==> config.mk <==
export PLATFORM = asap7
export DESIGN_NAME = mem_responder
export DESIGN_NICKNAME = d
export VERILOG_FILES = /design/src/rtl/mem_pkg.sv /design/src/rtl/mem_array.sv /design/src/rtl/mem_responder.sv
export SDC_FILE = /design/constraint.sdc
export NUM_CORES = 2
export LEC_CHECK = 0
export BUFFER_PORTS_ARGS = -buffer_cell BUFx2_ASAP7_75t_R
export CORE_ASPECT_RATIO = 0.8
export CORE_MARGIN = 1
export CORE_UTILIZATION = 40
export CORNER = TC
export CTS_CLUSTER_DIAMETER = 20
export CTS_CLUSTER_SIZE = 10
export DETAILED_ROUTE_END_ITERATION = 8
export GPL_TIMING_DRIVEN = 0
export PLACE_DENSITY = 0.63
export SYNTH_ARGS = -nofsm -noshare
export SYNTH_HDL_FRONTEND = slang
export SYNTH_SLANG_ARGS = --single-unit
==> constraint.sdc <==
# times in ps, capacitances in fF
create_clock -name clk -period 1050 [get_ports clk]
set_clock_uncertainty 10 [all_clocks]
set_input_delay 52.5 -clock clk [delete_from_list [all_inputs] [get_ports clk]]
set_output_delay 52.5 -clock clk [all_outputs]
set_load 1 [all_outputs]
==> src/rtl/mem_pkg.sv <==
// Shared types and constants for the wait-state memory responder.
package mem_pkg;

  typedef enum logic [1:0] {
    S_IDLE = 2'd0,
    S_WAIT = 2'd1,
    S_RESP = 2'd2
  } mem_state_e;

  localparam int          CNT_W        = 4;
  localparam logic [31:0] ERR_READDATA = 32'h0000_0000;

endpackage

==> src/rtl/mem_array.sv <==
// DEPTH x 32 storage: synchronous write, asynchronous read at the same index.
module mem_array #(
  parameter int DEPTH = 64,
  parameter int AW    = $clog2(DEPTH)
) (
  input  logic          clk,
  input  logic          i_we,
  input  logic [AW-1:0] i_idx,
  input  logic [31:0]   i_wdata,
  output logic [31:0]   o_rdata
);

  logic [31:0] r_mem [DEPTH];

  always_ff @(posedge clk) begin
    if (i_we) r_mem[i_idx] <= i_wdata;
  end

  assign o_rdata = r_mem[i_idx];

endmodule

==> src/rtl/mem_responder.sv <==
// Word-addressed memory responder with programmable wait states and error flagging.
// Handshake: MemReq is held by the initiator until the one-cycle MemReady pulse; MemErr qualifies MemReady.
module mem_responder
  import mem_pkg::*;
#(
  parameter int DEPTH = 64,
  parameter int WAIT  = 2
) (
  input  logic        clk,
  input  logic        reset,
  input  logic        MemReq,
  input  logic        MemWrite,
  input  logic [31:0] Adr,
  input  logic [31:0] WriteData,
  output logic [31:0] ReadData,
  output logic        MemReady,
  output logic        MemErr,
  output mem_state_e  o_dbg_state
);

  localparam int AW = $clog2(DEPTH);
  localparam logic [CNT_W-1:0] CNT_INIT = (WAIT > 0) ? CNT_W'(WAIT - 1) : '0;

  mem_state_e         r_state;
  mem_state_e         w_next;
  logic [CNT_W-1:0]   r_cnt;
  logic [CNT_W-1:0]   w_cnt_next;
  logic [31:0]        r_adr;
  logic [31:0]        r_wdata;
  logic               r_we;
  logic [31:0]        r_rdata;
  logic               r_ready;
  logic               r_err;

  logic               w_accept;
  logic               w_fire;
  logic [31:0]        w_adr;
  logic [31:0]        w_wdata;
  logic               w_we;
  logic               w_err;
  logic [AW-1:0]      w_idx;
  logic               w_mem_we;
  logic [31:0]        w_arr_rdata;

  always_comb begin
    w_next     = r_state;
    w_cnt_next = r_cnt;
    w_accept   = 1'b0;
    case (r_state)
      S_IDLE: begin
        if (MemReq) begin
          w_accept = 1'b1;
          if (WAIT == 0) begin
            w_next = S_RESP;
          end else begin
            w_next     = S_WAIT;
            w_cnt_next = CNT_INIT;
          end
        end
      end
      S_WAIT: begin
        if (r_cnt == '0) w_next = S_RESP;
        else             w_cnt_next = r_cnt - CNT_W'(1);
      end
      S_RESP:  w_next = S_IDLE;
      default: w_next = S_IDLE;
    endcase
  end

  // With WAIT=0 the RESP edge is also the accepting edge, so the live request is used there.
  assign w_adr   = (r_state == S_IDLE) ? Adr       : r_adr;
  assign w_wdata = (r_state == S_IDLE) ? WriteData : r_wdata;
  assign w_we    = (r_state == S_IDLE) ? MemWrite  : r_we;

  assign w_fire   = (w_next == S_RESP) && (r_state != S_RESP);
  assign w_err    = (w_adr[1:0] != 2'b00) || (w_adr[31:AW+2] != '0);
  assign w_idx    = w_adr[AW+1:2];
  assign w_mem_we = w_fire && w_we && !w_err && reset;

  mem_array #(.DEPTH(DEPTH), .AW(AW)) u_array (
    .clk    (clk),
    .i_we   (w_mem_we),
    .i_idx  (w_idx),
    .i_wdata(w_wdata),
    .o_rdata(w_arr_rdata)
  );

  always_ff @(posedge clk or negedge reset) begin
    if (!reset) begin
      r_state <= S_IDLE;
      r_cnt   <= '0;
      r_adr   <= '0;
      r_wdata <= '0;
      r_we    <= 1'b0;
      r_rdata <= '0;
      r_ready <= 1'b0;
      r_err   <= 1'b0;
    end else begin
      r_state <= w_next;
      r_cnt   <= w_cnt_next;
      if (w_accept) begin
        r_adr   <= Adr;
        r_wdata <= WriteData;
        r_we    <= MemWrite;
      end
      r_ready <= w_fire;
      r_err   <= w_fire && w_err;
      if (w_fire) begin
        if (w_err)      r_rdata <= ERR_READDATA;
        else if (!w_we) r_rdata <= w_arr_rdata;
      end
    end
  end

  assign ReadData    = r_rdata;
  assign MemReady    = r_ready;
  assign MemErr      = r_err;
  assign o_dbg_state = r_state;

endmodule
==> out/metrics.cfg <==
[placed_design]
place_area_mm2=0.00188
place.gp.congestion=0.765
hpwlAfterDp_um=63500
port_buffers=102

[power]
p_total_mw=11.6
vdd_drop_max_mv=2.85
power_leakage_nw=2170
powerDensity_mw_per_mm2=5750

[logic_synthesis]
yosysWarnings=1
synth_largest_area_cell=DFFHQNx1
ys_seq_area_frac=0.346
synth_area_per_cell_um2=0.133
syn_inst=13851
synthesis.area_mm2=0.00184
ys_top_cells_by_count=NAND2x1 (2063), OA21x2 (2053), DFFHQNx1 (2048)
netlist.area_leader.share=0.324
yosysUniqueCellTypes=34
async_flop_share=0.0483
yosys-top-cells-area=DFFHQNx1 (32%), OA21x2 (11%), NAND2x1 (9.8%), AOI221x1 (8.5%), OA211x2 (6.5%)
synth_seq_cells=2152
synth_flop_cell=DFFHQNx1
yosysMostFrequentCell=NAND2x1

[setup_path]
end_kind=register
worstSetupPathType=reg -> reg
crit_path_max_fanout=10
cp_slowest_cell=AOI221x1
cp.arrival_ps=816
required_ps=1174
slowest_delay_ps=106
critPathLaunchType=register
crit_family=buffers and inverters
cp_num_buf_inv=4
cp_cell_sequence=BUFx6f -> NAND2x2 -> BUFx6f -> OR3x1 -> BUFx2 -> BUFx2 -> AOI221x1 -> OR4x1 -> AOI22x1 -> AND4x1 -> OAI22x1

[detailed_routing]
totalWireLength_um=85900
wl_m2_um=26400
dr.pass1.iters=6
route.detailed.drc=0
wl_m3_um=33800
ant_nets=0
m4_length_um=20200
wire_per_inst_um=5.52
via_per_inst=10.5
num_vias=163239
drtIter0Drc=4197

[floorplanning]
core_area_mm2=0.00459
dieArea_mm2=0.00488
rows=224
die_h_um=62.7
die_w_um=77.9
start_util=0.402
io_pins=104

[clocking]
clockBufferDepth=4
cts.sinks=2152
insertion_delay_ps=154
numCtsBuffers=237
h-tree-depth=4
clk_transition_reported_paths_ps=13
cts_tree=built
cts.root.buffer_cell=BUFx16f

[timing]
relSlewSlack=0.396
period_share=0.659
setup_viol=0
fmax_mhz=1450
rsz0062_at_grt=false
worstMarginPinSlew_ps=193
hold_violations=0
period_needed_ps=692
slew_violations=0
tns_ps=0

[cells_and_area]
areaGrowthSynthToFinish_pct=9.57
drive_gt1_frac=0.515
design_area_mm2=0.00202
antenna_cells=0
final_nets=14818

[global_route]
grt_start_max_net_pins=49
globalRoute.totalOverflow=0
grt_use_total=0.200
first_global_vias=124699
grt_pass1_wl_um=109000

[status]
status=finished clean

[job]
cap_violations=0

[hold_path]
hp-class=in -> reg

-- registers in the layout, summed over array words and instances, names as in the netlist --
signal	flops
MemReady	1
r_wdata	32
r_cnt	4
r_we	1
r_adr	32
MemErr	1
o_dbg_state	1
u_array.r_mem	2048
ReadData	32
-- worst paths after layout --
check                             start            to  slack [ps]  depth (start not counted)
max                            MemReady  ReadData[30]         358                         11
min                              Adr[3]      r_adr[3]          28                          7
max reg2reg                    MemReady  ReadData[30]         358                         11
min reg2reg                ReadData[18]  ReadData[18]          47                          1
max in group asynchronous         reset  ReadData[22]         813                         10
min in group asynchronous         reset  ReadData[29]          33                          8
-- cell families (layout without fill, tap and decap cells) --
kind of cell / after synthesis / count (layout) / share of synthesized area
flops: 2152 / 2152 / 0.346
simple gates: 4623 / 4623 / 0.223
compound gates: 5397 / 5397 / 0.355
buf+inv: 1678 / 2509 / 0.0767
other cells: 1 / 104 / 0.0000238
-- tightest hold or removal path: stages --
cell and delay (ps):
BUFx2 16, BUFx2 27, BUFx2 29, AND2x2 21, BUFx2 17, AO21x1 17
BUFx2 18
-- final cells by class --
cell class / count / area (um2)
Multi-Input combinational cell: 10020 / 1060
Sequential cell: 2152 / 637
Timing Repair Buffer: 557 / 41.4
Inverter: 48 / 2.11
Tie cell: 104 / 4.55
Fill cell: 21587 / 2570
Tap cell: 787 / 22.9
Clock inverter: 9 / 2.68
Clock buffer: 265 / 105
Buffer: 1630 / 139
-- cells in the final DEF (no fill, tap or decap), types with 104 or more instances in the layout --
cell type / instances
BUFx24: 225
AOI211x1: 257
BUFx2: 1797
OR2x2: 1026
OR4x1: 327
AOI221x1: 768
OA21x2: 2053
AND2x2: 1044
OA211x2: 1024
NAND2x1: 2063
BUFx3: 162
BUFx6f: 244
TIEHIx1: 104
DFFASRHQNx1: 104
DFFHQNx1: 2048
AOI22x1: 128
AO21x1: 1128
-- per-layer routing --
layer | GRT usage | part of all wire | vias up
M7 | 0 | 0.000081 | -
M6 | 0.00443 | 0.0063 | 10
M5 | 0.0681 | 0.057 | 425
M4 | 0.180 | 0.24 | 2731
M3 | 0.334 | 0.39 | 18652
M2 | 0.417 | 0.31 | 90677
M1 | - | - | 50744
-- per-stage QoR --
| step | worst slack (ps) | utilization | instances | hold WS [ps] |
|---|---|---|---|---|
| floorplan | 640 | - | 13954 | 21.3 |
| global placement | 399 | 0.409 | 14843 | 46.9 |
| detailed placement | 423 | 0.409 | 14845 | 47.2 |
| CTS | 410 | 0.440 | 15572 | 2.54 |
| global route | 391 | 0.440 | 15572 | 28.3 |
| finish | 358 | 0.440 | 15572 | 28.5 |
-- power by group --
part | switching [mW] | internal [mW] | total [mW] | leakage, nW
registers | 0.0369 | 2.47 | 2.51 | 450
clock network | 1.08 | 2.25 | 3.34 | 173
logic | 4.22 | 1.52 | 5.75 | 1540
-- what timing repair did --
item                                   in CTS  in global routing
resized for setup                           0                  0
endpoints found under the hold margin     205                  0
hold buffers                              453                  0
setup buffers                               0                  0
Note: power is estimated with default switching activity, not from simulation.
